### src/rtl/bus_master_if_if.sv
// Bus-side signal bundle for one bus master port.
// The master modport drives request/strobe/address/data and consumes
// grant, read data and ready. The slave modport is the mirror image,
// for arbiter/slave-mux models on the other side.
interface bus_master_if_if #(
    parameter int ADDR_W = 30,
    parameter int DATA_W = 32
) ();
    logic              bus_req_;
    logic              bus_grnt_;
    logic [ADDR_W-1:0] bus_addr;
    logic              bus_as_;
    logic              bus_rw;
    logic [DATA_W-1:0] bus_wr_data;
    logic [DATA_W-1:0] bus_rd_data;
    logic              bus_rdy_;

    modport master (
        output bus_req_, bus_addr, bus_as_, bus_rw, bus_wr_data,
        input  bus_grnt_, bus_rd_data, bus_rdy_
    );

    modport slave (
        input  bus_req_, bus_addr, bus_as_, bus_rw, bus_wr_data,
        output bus_grnt_, bus_rd_data, bus_rdy_
    );
endinterface

### src/rtl/bus_master_if.sv
// Master-side bus interface for a CPU pipeline stage.
// Turns a core access (as_/rw/addr/wr_data) into request -> grant ->
// one-cycle address strobe -> wait for ready, and holds busy high so the
// pipeline stalls for the whole transaction. All bus outputs are registered.
// Optional feature macro: BUS_IF_TIMEOUT_EN adds an ACCESS-phase timeout
// (TIMEOUT_CYC cycles, 1..255) that aborts the access and pulses err.
module bus_master_if #(
    parameter int ADDR_W = 30,
    parameter int DATA_W = 32
`ifdef BUS_IF_TIMEOUT_EN
    ,
    parameter int TIMEOUT_CYC = 255
`endif
) (
    input  logic              clk,
    input  logic              reset,
    input  logic              stall,
    input  logic              flush,
    input  logic [ADDR_W-1:0] addr,
    input  logic              as_,
    input  logic              rw,
    input  logic [DATA_W-1:0] wr_data,
    output logic [DATA_W-1:0] rd_data,
    output logic              busy,
    output logic              err,
    bus_master_if_if.master   bus
);
    localparam logic [1:0] ST_IDLE   = 2'd0;
    localparam logic [1:0] ST_REQ    = 2'd1;
    localparam logic [1:0] ST_ACCESS = 2'd2;
    localparam logic [1:0] ST_STALL  = 2'd3;

    localparam logic READ = 1'b1;

    logic [1:0]        r_state;
    logic              r_req_;
    logic              r_as_;
    logic              r_rw;
    logic [ADDR_W-1:0] r_addr;
    logic [DATA_W-1:0] r_wr_data;
    logic [DATA_W-1:0] r_rd_buf;

    logic w_start;
    logic w_rdy;
    logic w_done;
    logic w_timeout;

`ifdef BUS_IF_TIMEOUT_EN
    localparam logic [7:0] TO_LAST = 8'(TIMEOUT_CYC - 1);
    logic [7:0] r_cnt;
    logic       r_err;

    // Expiry is the TIMEOUT_CYC-th ACCESS cycle without ready; ready in that
    // same cycle takes priority because w_timeout requires rdy_ high.
    assign w_timeout = (r_state == ST_ACCESS) && bus.bus_rdy_ && (r_cnt == TO_LAST);
    assign err       = r_err;

    // Count ACCESS cycles spent waiting for the slave; one-cycle err pulse on expiry.
    always_ff @(posedge clk) begin
        if (!reset) begin
            r_cnt <= 8'd0;
            r_err <= 1'b0;
        end else begin
            r_err <= w_timeout;
            if (r_state == ST_REQ && !bus.bus_grnt_) begin
                r_cnt <= 8'd0;
            end else if (r_state == ST_ACCESS && bus.bus_rdy_) begin
                r_cnt <= r_cnt + 8'd1;
            end
        end
    end
`else
    assign w_timeout = 1'b0;
    assign err       = 1'b0;
`endif

    assign w_start = (r_state == ST_IDLE) && !as_ && !flush;
    assign w_rdy   = (r_state == ST_ACCESS) && !bus.bus_rdy_;
    assign w_done  = w_rdy || w_timeout;

    // Stall the pipeline from the accepting IDLE cycle until the access ends.
    assign busy = w_start || (r_state == ST_REQ) || (r_state == ST_ACCESS);

    assign rd_data         = r_rd_buf;
    assign bus.bus_req_    = r_req_;
    assign bus.bus_as_     = r_as_;
    assign bus.bus_rw      = r_rw;
    assign bus.bus_addr    = r_addr;
    assign bus.bus_wr_data = r_wr_data;

    // Transaction FSM and registered bus outputs.
    always_ff @(posedge clk) begin
        if (!reset) begin
            r_state   <= ST_IDLE;
            r_req_    <= 1'b1;
            r_as_     <= 1'b1;
            r_rw      <= READ;
            r_addr    <= '0;
            r_wr_data <= '0;
            r_rd_buf  <= '0;
        end else begin
            case (r_state)
                ST_IDLE: begin
                    // flush suppresses a new request even when as_ is low
                    if (w_start) begin
                        r_addr    <= addr;
                        r_rw      <= rw;
                        r_wr_data <= wr_data;
                        r_req_    <= 1'b0;
                        r_state   <= ST_REQ;
                    end
                end
                ST_REQ: begin
                    if (!bus.bus_grnt_) begin
                        r_as_   <= 1'b0;
                        r_state <= ST_ACCESS;
                    end
                end
                ST_ACCESS: begin
                    // bus_req_ stays low here so the arbiter keeps us granted
                    r_as_ <= 1'b1;
                    if (w_done) begin
                        if (w_rdy) begin
                            if (r_rw == READ) begin
                                r_rd_buf <= bus.bus_rd_data;
                            end
                        end else begin
                            r_rd_buf <= '0;
                        end
                        r_req_    <= 1'b1;
                        r_addr    <= '0;
                        r_wr_data <= '0;
                        r_rw      <= READ;
                        r_state   <= stall ? ST_STALL : ST_IDLE;
                    end
                end
                ST_STALL: begin
                    if (!stall) begin
                        r_state <= ST_IDLE;
                    end
                end
                default: r_state <= ST_IDLE;
            endcase
        end
    end
endmodule

### src/flat_wrapper.sv
// flat-port wrapper written by rule: the top's interface ports become plain ports
module bus_master_if_flat 
#(
    parameter int ADDR_W = 30,
    parameter int DATA_W = 32

)
  (clk, reset, stall, flush, addr, as_, rw, wr_data, rd_data, busy, err, bus_bus_req_, bus_bus_addr, bus_bus_as_, bus_bus_rw, bus_bus_wr_data, bus_bus_grnt_, bus_bus_rd_data, bus_bus_rdy_);
  bus_master_if_if #(.ADDR_W(ADDR_W), .DATA_W(DATA_W)) bus_i ();
  input  logic clk;
  input  logic reset;
  input  logic stall;
  input  logic flush;
  input  logic [ADDR_W-1:0] addr;
  input  logic as_;
  input  logic rw;
  input  logic [DATA_W-1:0] wr_data;
  output logic [DATA_W-1:0] rd_data;
  output logic busy;
  output logic err;
  output wire logic [$bits(bus_i.bus_req_)-1:0] bus_bus_req_;
  output wire logic [$bits(bus_i.bus_addr)-1:0] bus_bus_addr;
  output wire logic [$bits(bus_i.bus_as_)-1:0] bus_bus_as_;
  output wire logic [$bits(bus_i.bus_rw)-1:0] bus_bus_rw;
  output wire logic [$bits(bus_i.bus_wr_data)-1:0] bus_bus_wr_data;
  input wire logic [$bits(bus_i.bus_grnt_)-1:0] bus_bus_grnt_;
  input wire logic [$bits(bus_i.bus_rd_data)-1:0] bus_bus_rd_data;
  input wire logic [$bits(bus_i.bus_rdy_)-1:0] bus_bus_rdy_;
  assign bus_bus_req_ = bus_i.bus_req_;
  assign bus_bus_addr = bus_i.bus_addr;
  assign bus_bus_as_ = bus_i.bus_as_;
  assign bus_bus_rw = bus_i.bus_rw;
  assign bus_bus_wr_data = bus_i.bus_wr_data;
  assign bus_i.bus_grnt_ = bus_bus_grnt_;
  assign bus_i.bus_rd_data = bus_bus_rd_data;
  assign bus_i.bus_rdy_ = bus_bus_rdy_;
  bus_master_if #(.ADDR_W(ADDR_W), .DATA_W(DATA_W)) u_core (.clk(clk), .reset(reset), .stall(stall), .flush(flush), .addr(addr), .as_(as_), .rw(rw), .wr_data(wr_data), .rd_data(rd_data), .busy(busy), .err(err), .bus(bus_i));
endmodule
### config.mk
export PLATFORM = asap7
export DESIGN_NAME = bus_master_if_flat
export DESIGN_NICKNAME = d
export VERILOG_FILES = /design/src/rtl/bus_master_if_if.sv /design/src/rtl/bus_master_if.sv /design/src/flat_wrapper.sv
export SDC_FILE = /design/constraint.sdc
export NUM_CORES = 1
export LEC_CHECK = 0
export ABC_AREA = 1
export BUFFER_PORTS_ARGS = -buffer_cell BUFx4_ASAP7_75t_R
export CORE_UTILIZATION = 45
export CORNER = TC
export DETAILED_ROUTE_END_ITERATION = 10
export PLACE_DENSITY = 0.83
export SYNTH_ARGS = -nofsm -noshare
export SYNTH_HDL_FRONTEND = slang
export SYNTH_SLANG_ARGS = --single-unit
### constraint.sdc
# times in ps, capacitances in fF
create_clock -name clk -period 650 [get_ports clk]
set_clock_uncertainty 5 [all_clocks]
set_input_delay 32.5 -clock clk [delete_from_list [all_inputs] [get_ports clk]]
set_output_delay 32.5 -clock clk [all_outputs]
set_load 1 [all_outputs]
# Yosys cells after proc, flatten, opt, wreduce, memory -nomap -nowiden
# Index checks and enable logic that the tools add are counted.
totals:
  reg_bits: 99
  latchBits: 0
  ram_bits: 0
  mem_bits_ro: 0
  input_bits: 102
  out_inout_bits: 99
  memories: 0
op_classes:
  add_sub_neg: 0
  multipliers: 0
  n_div: 0
  magnitude_cmp: 0
  n_eq_ne: 7
  shifts: 0
  n_mux: 19
  n_bitwise: 0
  reduce_logical: 15
op_table:
  columns: ["operator", "n"]
  rows:
  - ["$mux 32", 2]
  - ["$pmux 32 s2", 1]
  - ["$mux 30", 2]
  - ["$pmux 30 s2", 1]
  - ["$mux 2", 5]
  - ["$pmux 2 s4", 1]
  - ["$pmux 1 s2", 3]
  - ["$reduce_and 3->1", 2]
  - ["$eq 2x2->1 const B", 2]
  - ["$mux 1", 4]
  - ["$ne 2x1->1 const B", 2]
  - ["$ne 2x2->1 const B", 2]
  - ["$reduce_and 4->1", 1]
  - ["$reduce_bool 2->1", 2]
  - ["$logic_and 1x1->1", 3]
  - ["$logic_not 1->1", 3]
  - ["$eq 2x1->1 const B", 1]
  - ["$logic_not 2->1", 1]
  - ["$logic_or 1x1->1", 2]
  - ["$reduce_and 2->1", 1]

# Logic depth before layout (Yosys ltp)
# Gate-level depths: netlist of the first run.
logic_depth:
  word_depth: 5
  ltp_mapped: 9

# Least setup slack after synthesis of the first run
# Ideal clock, no wire load.
synth_path:
  kind: "reg2reg"
  startpoint: "reg u_core.r_state[1]"
  endpoint: "reg u_core.r_addr[10], in the netlist u_core.bus.bus_addr[10]"
  setup_ps: 21.5
  t_arrival_ps: 213.4
  path_slack_ps: 410.1
  path_stages_with_launch: 10
  synth_period_minus_slack_ps: 239.9
  path_cell_list: "DFFHQNx1 BUFx12f NAND2x2 INVx3 NAND2x2 AND2x4 BUFx12f BUFx12f NAND2x2 AOI21x1"
synth_between:
  elab_chain_cells: 5
  word_cells_on_any_way: 10
  classes_between: "3 x eq/ne; 1 x mux; 6 x reduce/logical"
synth_lines:
  columns: ["item", "line", "rtl"]
  rows:
  - ["start, declared", "bus_master_if.sv:35", "logic [1:0] r_state;"]
  - ["start signal, assigned", "bus_master_if.sv:134", "r_state <= stall ? ST_STALL : ST_IDLE;"]
  - ["$logic_not 2->1", "bus_master_if.sv:77, bus_master_if.sv:102", null]
  - ["$logic_and 1x1->1 (2 in series)", "bus_master_if.sv:77", "assign w_start = (r_state == ST_IDLE) && !as_ && !flush;"]
  - ["$ne 2x1->1 (no source line)", null, null]
  - ["$reduce_and 3->1 (no source line)", null, null]
  - ["end signal, assigned", "bus_master_if.sv:106", "r_addr <= addr;"]
  - ["end, declared", "bus_master_if.sv:39", "logic [ADDR_W-1:0] r_addr;"]
# Parallel ways exist; a longest one is shown, timed or not.
# A chain may end at the register's enable or synchronous reset.

# Final worst setup path of the first run
layout_path:
  startpoint: "reg u_core.r_state[0]"
  endpoint: "reg u_core.r_rw, in the netlist u_core.bus.bus_rw"
layout_between:
  elab_chain_cells: 5
  word_cells_on_any_way: 10
  classes_between: "3 x eq/ne; 1 x mux; 6 x reduce/logical"
layout_lines:
  columns: ["item", "line", "rtl"]
  rows:
  - ["$logic_not 2->1", "bus_master_if.sv:77, bus_master_if.sv:102", null]
  - ["$logic_and 1x1->1 (2 in series)", "bus_master_if.sv:77", null]
  - ["$ne 2x1->1 (no source line)", null, null]
  - ["$reduce_and 3->1 (no source line)", null, null]
  - ["end signal, assigned", "bus_master_if.sv:107", "r_rw <= rw;"]
  - ["end, declared", "bus_master_if.sv:38", "logic r_rw;"]
# Parallel ways exist; a longest one is shown, timed or not.

==> reports/metrics.yaml, run 1 <==
outcome: "completed"
cp_max_fo: 41
ys_warn_count: 1
fin_crit_ps: 404
worstPathRequired_ps: 709
ys_async_sr_fraction_pct: 0
hold_viol: 0
gp_congestion: 0.572
pwr-share-clk_pct: 17.7
htreeDepth: 3
cts_sinks: 99
cts_setup_buffers: 0
cp-end-kind: "register"
drive_above_1_share_pct: 43.4
min_from: "bus_bus_rd_data[28]"
ff2ff_path_depth: 7
drv_cap: 0
rsz0062_at_grt: "no"
netlist_top_cells_area: "DFFHQNx1, AOI21x1, NAND2x1"
cp_cell_sequence: "NAND2x2 -> INVx3 -> NAND2x2 -> INVx2 -> BUFx3 -> AND3x1 -> OAI21x1"
power_switching_share_pct: 35.8
hpwl_mm: 1.11
grt_overflow_total: 0
synth_top_area_share_pct: 41.4
layout.cells.non_filler: 952
hold_class: "primary input to register"
cp_common_cell: "NAND2x2"
start_kind: "register"
ir_worst_vdd_v: 0.00220
via_per_inst: 5.82
power.internal_mw: 0.383
via_count: 5536
final_common_cell: "BUFx4"
dr_wl_m3_um: 721
crit_start: "u_core.r_state[0]"
netlist_instances: 555
portBuffers: 199
switchingPower_mw: 0.213
drcViolationCount: 0
synth.distinct_cells: 24
cts_buffer_depth: 2
clk_pin_slew_ps: 29
rows: 45
die_w_um: 14.4
power_frac_comb_pct: 41.7
p_leak_nw: 97.7
final_cell_mix: "BUFx4, INVx1, BUFx2"
worstReg2RegStart: "u_core.r_state[0]"
core_um2: 151
m4_length_um: 217
worst_slew_pin_slew_ps: 286
maxSlewViolCount: 0
cts_made_buffers: 9
max_stage_delay_ps: 98
wl_m2_um: 557
drt_iter0_drc: 92
p_seq_share_pct: 40.5
drt_wl_total_mm: 1.59
synth_nets: 657
cts_tree: "built"
nets: 959
ys_seq_elements: 99
ioPinCount: 201
syn_area_um2: 69.8
clk_latency_ps: 65
cts_resized: 0
start_util_pct: 46.2
relSlewSlack_pct: 10.7
cp.arrival_ps: 462
setup_viol: 0
grt_pass1_vias: 5310
root_buffer: "BUFx4"
yosys.area.top_type: "DFFHQNx1"
area_delta_synth_final_pct: 42.7
p_per_area_mw_per_mm2: 5990
post-route-period-util_pct: 62.1
dpl.cell_count: 814
die_h_um: 14.4
ys_seq_area_share_pct: 41.4
drtPass1Iterations: 4
crit_type: "register to register"
synth_top_flop_cell: "DFFHQNx1"
grt_max_degree: 63
die_area_um2: 209
total_power_mw: 0.597
hold_path_depth: 4
wl_per_cell_um: 1.67
fmax_mhz: 2480
grtUsageTotal_pct: 9.17
final_antenna_net_count: 0
fin_tns_setup_ps: 0
grt_pass1_wl_mm: 2.50
diodes: 0
avgSynthCellArea_um2: 0.126
cp_slowest_cell: "DFFHQNx1"
## layer usage
metal / GRT usage, % / up-vias / part of all wire (%)
M5: 3.99 / 2 / 5.7
M3: 16.9 / 371 / 45
M4: 4.24 / 107 / 14
M6: 0 / 0 / 0
M7: 0 / - / 0
M1: - / 2245 / -
M2: 20.1 / 2811 / 35
## stage by stage
stage | area (µm²) | hold WS, ps | util [%] | worst slack [ps]
6_report | 99.5 | 2.81 | 66.0 | 246
5_1_grt | 99.5 | -0.530 | 66.0 | 236
4_1_cts | 98.0 | 0.0819 | 64.9 | 249
3_5_place_dp | 88.8 | 58.4 | 58.9 | 252
3_3_place_gp | 88.8 | 57.8 | 58.9 | 262
2_1_floorplan | 69.8 | 32.1 | - | 410
## logic make-up after synthesis
logic type / share of synthesized area (%)
flops: 41.4
other cells: 0.0627
buf+inv: 14.7
simple gates: 21.0
compound gates: 22.8
## cells in the mapped netlist (2+ instances only)
master / instances
NOR2x1: 8
AND3x1: 2
BUFx2: 14
INVx1: 135
NOR3x1: 2
BUFx3: 10
NOR2x2: 2
OA21x2: 3
OAI21x1: 35
AOI21x1: 96
NAND2x2: 23
OR3x1: 2
NAND2x1: 107
DFFHQNx1: 99
BUFx12f: 8
## repair_timing
item                       CTS  global route
hold endpoints to repair    94            21
setup endpoints to repair    0             0
hold buffers               101            21
## area by class of cell
cell class                 instances  area (µm²)
fill                             649        51.4
timing repair buffer             324        29.5
clock inverter                     2       0.175
multi-input combinational        284        30.6
inverter                         138        6.15
sequential                        99        28.9
tap                               90        2.62
tie                                1      0.0437
clock buffer                      14        1.63
## worst max-delay path, delay by kind of cell (launching register included)
family	cells	cell delay, ps
buf+inv	3	181
flops	1	98
simple gates	3	83
compound gates	1	11
## final timing paths
check                            end  slack, ps
setup reg to reg   u_core.bus.bus_rw        246
hold / removal    u_core.rd_data[28]          3
setup / recovery   u_core.bus.bus_rw        246
hold reg to reg   u_core.rd_data[26]         63
## state kept, by name, indices dropped and copies added, names as in the netlist
signal	cells
u_core.bus.bus_addr	30
u_core.bus.bus_wr_data	32
u_core.rd_data	32
u_core.bus.bus_req_	1
u_core.bus.bus_rw	1
u_core.bus.bus_as_	1
u_core.r_state	2
## power by group through the flow
stage / registers (mW) / logic, mW / clock network (mW)
finish: 0.242 / 0.249 / 0.106
global route: 0.243 / 0.260 / 0.112
CTS: 0.242 / 0.247 / 0.107
detailed placement: 0.250 / 0.236 / 0
global placement: 0.250 / 0.233 / 0
floorplan: 0.244 / 0.199 / 0
(Power assumes the default switching activity.)
==> run 2: changes to the inputs <==
clock period = 391 ps   (was 650 ps; I/O delays follow)
==> run 2 against run 1 <==
Compared with the run above:
- register-to-register slack got worse by 180 ps
- non-clock buffer count increased by 76
- sequential cell count unchanged
- final cell count increased by 8.0%
- critical path type unchanged
==> reports/metrics.yaml, run 2 (synthesis results as in run 1) <==
clk_pin_slew_ps: 29
core_um2: 151
num-fill-cells: 632
fin_area_um2: 106
cts_hold_buf: 168
gp_congestion: 0.583
drt_iter0_drc: 115
cts_sinks: 99
ioPinCount: 201
die_w_um: 14.4
dr_wl_m3_um: 823
drive_above_1_share_pct: 48.0
drt_wl_total_mm: 1.76
drcViolationCount: 0
setup_viol: 0
final_common_cell: "BUFx4"
dpl.cell_count: 820
worstPathRequired_ps: 438
grtUsageTotal_pct: 10.2
rows: 45
outcome: "completed"
cts_setup_buffers: 0
fmax_mhz: 3120
hold_class: "primary input to register"
post-route-period-util_pct: 82.1
grt_max_degree: 34
fin_crit_ps: 321
grt_overflow_total: 0
die_h_um: 14.4
hpwl_mm: 1.16
worst_slew_pin_slew_ps: 152
cts_made_buffers: 9
top_layer: "M5"
cts_buffer_depth: 2
area_delta_synth_final_pct: 52.5
drv_cap: 0
layout.cells.non_filler: 1028
clk_latency_ps: 66
maxSlewViolCount: 0
m4_length_um: 225
place_area_um2: 89.8
portBuffers: 199
via_count: 5906
cp_max_fo: 25
drtPass1Iterations: 4
rsz0062_at_grt: "no"
grt_pass1_vias: 5889
die_area_um2: 209
nets: 1035
via_per_inst: 5.75
start_kind: "register"
p_per_area_mw_per_mm2: 10000
cp.arrival_ps: 367
wl_per_cell_um: 1.71
final_antenna_net_count: 0
start_util_pct: 46.2
root_buffer: "BUFx4"
hold_viol: 0
ir_worst_vdd_v: 0.00328
cp-end-kind: "register"
wl_m2_um: 601
final_cell_mix: "BUFx4, BUFx2, INVx1"
diodes: 0
fin_tns_setup_ps: 0
p_leak_nw: 106
grt_pass1_wl_mm: 2.78
htreeDepth: 3
cts_resized: 0
cts_tree: "built"
crit_type: "register to register"
relSlewSlack_pct: 52.4
==> run 2: worst max-delay path: stages (launching register included) <==
cell and delay, ps:
DFFHQNx1 93, INVx4 25, NOR2x2 19, NAND2x2 24
AND2x4 44, BUFx6f 45, NAND2x1 19, AOI21x1 16
==> run 2: final cells by class <==
| cell class | count | area [µm²] | area share, % |
|---|---|---|---|
| clock buffers | 16 | 2.55 | 2.40 |
| inverters | 138 | 6.15 | 5.78 |
| multi-input cells | 284 | 30.6 | 28.7 |
| flip-flops and latches | 99 | 28.9 | 27.1 |
| well taps | 90 | 2.62 | 2.47 |
| tie cells | 1 | 0.0437 | 0.0411 |
| repair buffers | 400 | 35.6 | 33.4 |
==> run 2: report_power, final <==
| part | internal, mW | switching (mW) | total (mW) |
|---|---|---|---|
| Sequential | 0.380 | 0.0226 | 0.402 |
| Clock | 0.129 | 0.101 | 0.230 |
| Combinational | 0.195 | 0.241 | 0.436 |
| Total | 0.704 | 0.364 | 1.07 |
==> run 2: path summary, 6_finish.rpt <==
kind                               endpoint  cells after the start           startpoint  slack (ps)
setup / recovery  u_core.bus.bus_wr_data[0]                      7    u_core.r_state[0]          70
hold / removal           u_core.rd_data[29]                      5  bus_bus_rd_data[29]           4
setup reg to reg  u_core.bus.bus_wr_data[0]                      7    u_core.r_state[0]          70
hold reg to reg          u_core.rd_data[13]                      3   u_core.rd_data[13]          62
==> run 2: routing by layer <==
metal | global-route usage (%) | vias to the layer above
M1 | - | 2397
M2 | 21.3 | 3021
M3 | 19.4 | 376
M4 | 4.90 | 112
M5 | 4.83 | 0
M6 | 0 | 0
M7 | 0 | -
==> run 2: per-stage QoR <==
step / power (mW) / utilization [%] / hold slack [ps] / setup slack [ps]
after global placement: 0.811 / 59.5 / 45.0 / 85.8
after CTS: 1.06 / 69.3 / -22.8 / 78.2
after floorplan: 0.737 / - / 19.1 / 151
after global routing: 1.10 / 70.5 / 1.56 / 64.6
after detailed placement: 0.817 / 59.5 / 45.4 / 79.8
final: 1.07 / 70.5 / 4.16 / 70.1
==> run 3: changes to the inputs <==
ABC_AREA = 0   (was 1)
PLACE_DENSITY = 0.87   (was 0.83)
clock period = 330 ps   (was 391 ps; I/O delays follow)
==> run 3 against run 2 <==
Compared with the run above:
- worst hold slack better by 0.089 ps
- power shrank 28%
- highest routed layer unchanged
- register-to-register slack got worse by 26 ps
- largest power group is now registers
==> reports/metrics.yaml, run 3 <==
outcome: "completed"
start_kind: "register"
netlist_top_cells_area: "DFFHQNx1, AO32x1, INVx1"
synth.distinct_cells: 22
cts_made_buffers: 9
ys_seq_area_share_pct: 54.5
dpl.cell_count: 630
cp.arrival_ps: 332
cp_max_fo: 63
drtPass1Iterations: 4
portBuffers: 199
ys_seq_elements: 99
syn_area_um2: 53.0
die_h_um: 12.9
yosys.area.top_type: "DFFHQNx1"
grt_pass1_vias: 4809
synth_nets: 484
drcViolationCount: 0
grt_pass1_wl_mm: 2.24
cts_sinks: 99
die_w_um: 12.9
hold_viol: 0
die_area_um2: 165
grt_overflow_total: 0
hpwl_um: 918
yosysMostFrequentCell: "INVx1"
drv_cap: 0
drive_above_1_share_pct: 59.3
core_um2: 114
grtUsageTotal_pct: 10.5
final_antenna_net_count: 0
whs_ps: 4.25
synth_top_flop_cell: "DFFHQNx1"
worst_slew_pin_slew_ps: 131
gp_congestion: 0.551
htreeDepth: 3
p_per_area_mw_per_mm2: 8670
cts_tree: "built"
area_delta_synth_final_pct: 66.6
nets: 858
drt_wl_total_mm: 1.57
start_util_pct: 46.6
cp-end-kind: "register"
hold_class: "primary input to register"
final_cell_mix: "BUFx4, BUFx2, INVx1"
cts_buffer_depth: 2
clk_latency_ps: 65
worstPathRequired_ps: 377
ys_warn_count: 1
grt_max_degree: 65
clk_pin_slew_ps: 28
netlist_instances: 382
fmax_mhz: 3500
p_leak_nw: 90.0
via_count: 5180
netlist_top_cells_count: "INVx1, DFFHQNx1, AO32x1"
final_common_cell: "BUFx4"
diodes: 0
rsz0062_at_grt: "no"
ioPinCount: 201
avgSynthCellArea_um2: 0.139
root_buffer: "BUFx4"
relSlewSlack_pct: 59.2
cts_resized: 0
cts_setup_buffers: 0
rows: 39
via_per_inst: 6.17
layout.cells.non_filler: 839
crit_type: "register to register"
fin_tns_setup_ps: 0
synth_top_area_share_pct: 54.5
post-route-period-util_pct: 86.5
wl_per_cell_um: 1.87
drt_iter0_drc: 117
setup_viol: 0
ir_worst_vdd_v: 0.00540
setup_ws_ps: 44.5
pre_cts_ws_ps: 61.1
ys_async_sr_fraction_pct: 0
maxSlewViolCount: 0
fin_crit_ps: 286
==> run 3: cell count changes after synthesis, sizes merged, moves of 7 or more <==
cell	before	now
AOI21	96	1
NAND2	130	37
AO32	0	62
INV	138	101
OAI21	35	0
OA211	0	34
NOR2	10	3
==> run 3: report_power, final <==
part           switching [mW]  internal [mW]  leakage, nW
sequential            0.00960          0.382         21.9
combinational          0.0614          0.107         65.9
clock                   0.111         0.0944         2.17
==> run 3: cell families (layout without fill, tap and decap cells) <==
family	count (synthesis)	in the layout	share of synthesized area, %
AND/OR/NAND/NOR	48	48	8.36
AO/OA/AOI/OAI	101	101	22.1
flip-flops	99	99	54.5
buffers and inverters	133	512	15.0
other	1	1	0.0825
==> run 3: cell type report <==
type	count	area, µm²
tap	78	2.27
inverter	101	4.45
sequential	99	28.9
timing repair buffer	395	34.8
multi-input combinational	149	16.1
clock buffer	16	1.78
fill	430	25.4
tie	1	0.0437
==> run 3: worst max-delay path, cell delays in order, from the launching register on <==
cell and delay (ps):
DFFHQNx1 85, AND2x4 37, NAND2x1 11, AND3x4 59, AO32x1 49
==> run 3: path summary, 6_finish.rpt <==
check	endpoint	cells after the start	slack (ps)	from
worst min-delay path	u_core.bus.bus_rw	4	4	rw
worst max-delay path	u_core.bus.bus_addr[29]	4	44	u_core.r_state[1]
worst min register to register	u_core.bus.bus_rw	1	51	u_core.bus.bus_rw
worst max register to register	u_core.bus.bus_addr[29]	4	44	u_core.r_state[1]
==> run 3: routing by layer <==
metal / GRT usage (%) / share of wire (%) / wire length (µm)
M2: 21.2 / 30 / 469
M3: 20.4 / 50 / 780
M4: 5.03 / 14 / 218
M5: 5.24 / 6.3 / 99
M6: 0 / 0 / 0
M7: 0 / 0 / 0
==> run 3: what timing repair did <==
item	4_1_cts	5_1_grt
endpoints found under the setup margin	0	0
hold endpoints to repair	98	32
hold buffers	130	63
==> run 3: stage by stage <==
| stage | cell area (µm²) | power (mW) | utilization (%) |
|---|---|---|---|
| global placement | 72.4 | 0.532 | 63.7 |
| floorplan | 53.0 | 0.472 | - |
| global route | 88.3 | 0.786 | 77.6 |
| CTS | 83.7 | 0.751 | 73.6 |
| detailed placement | 72.4 | 0.534 | 63.7 |
| finish | 88.3 | 0.765 | 77.6 |
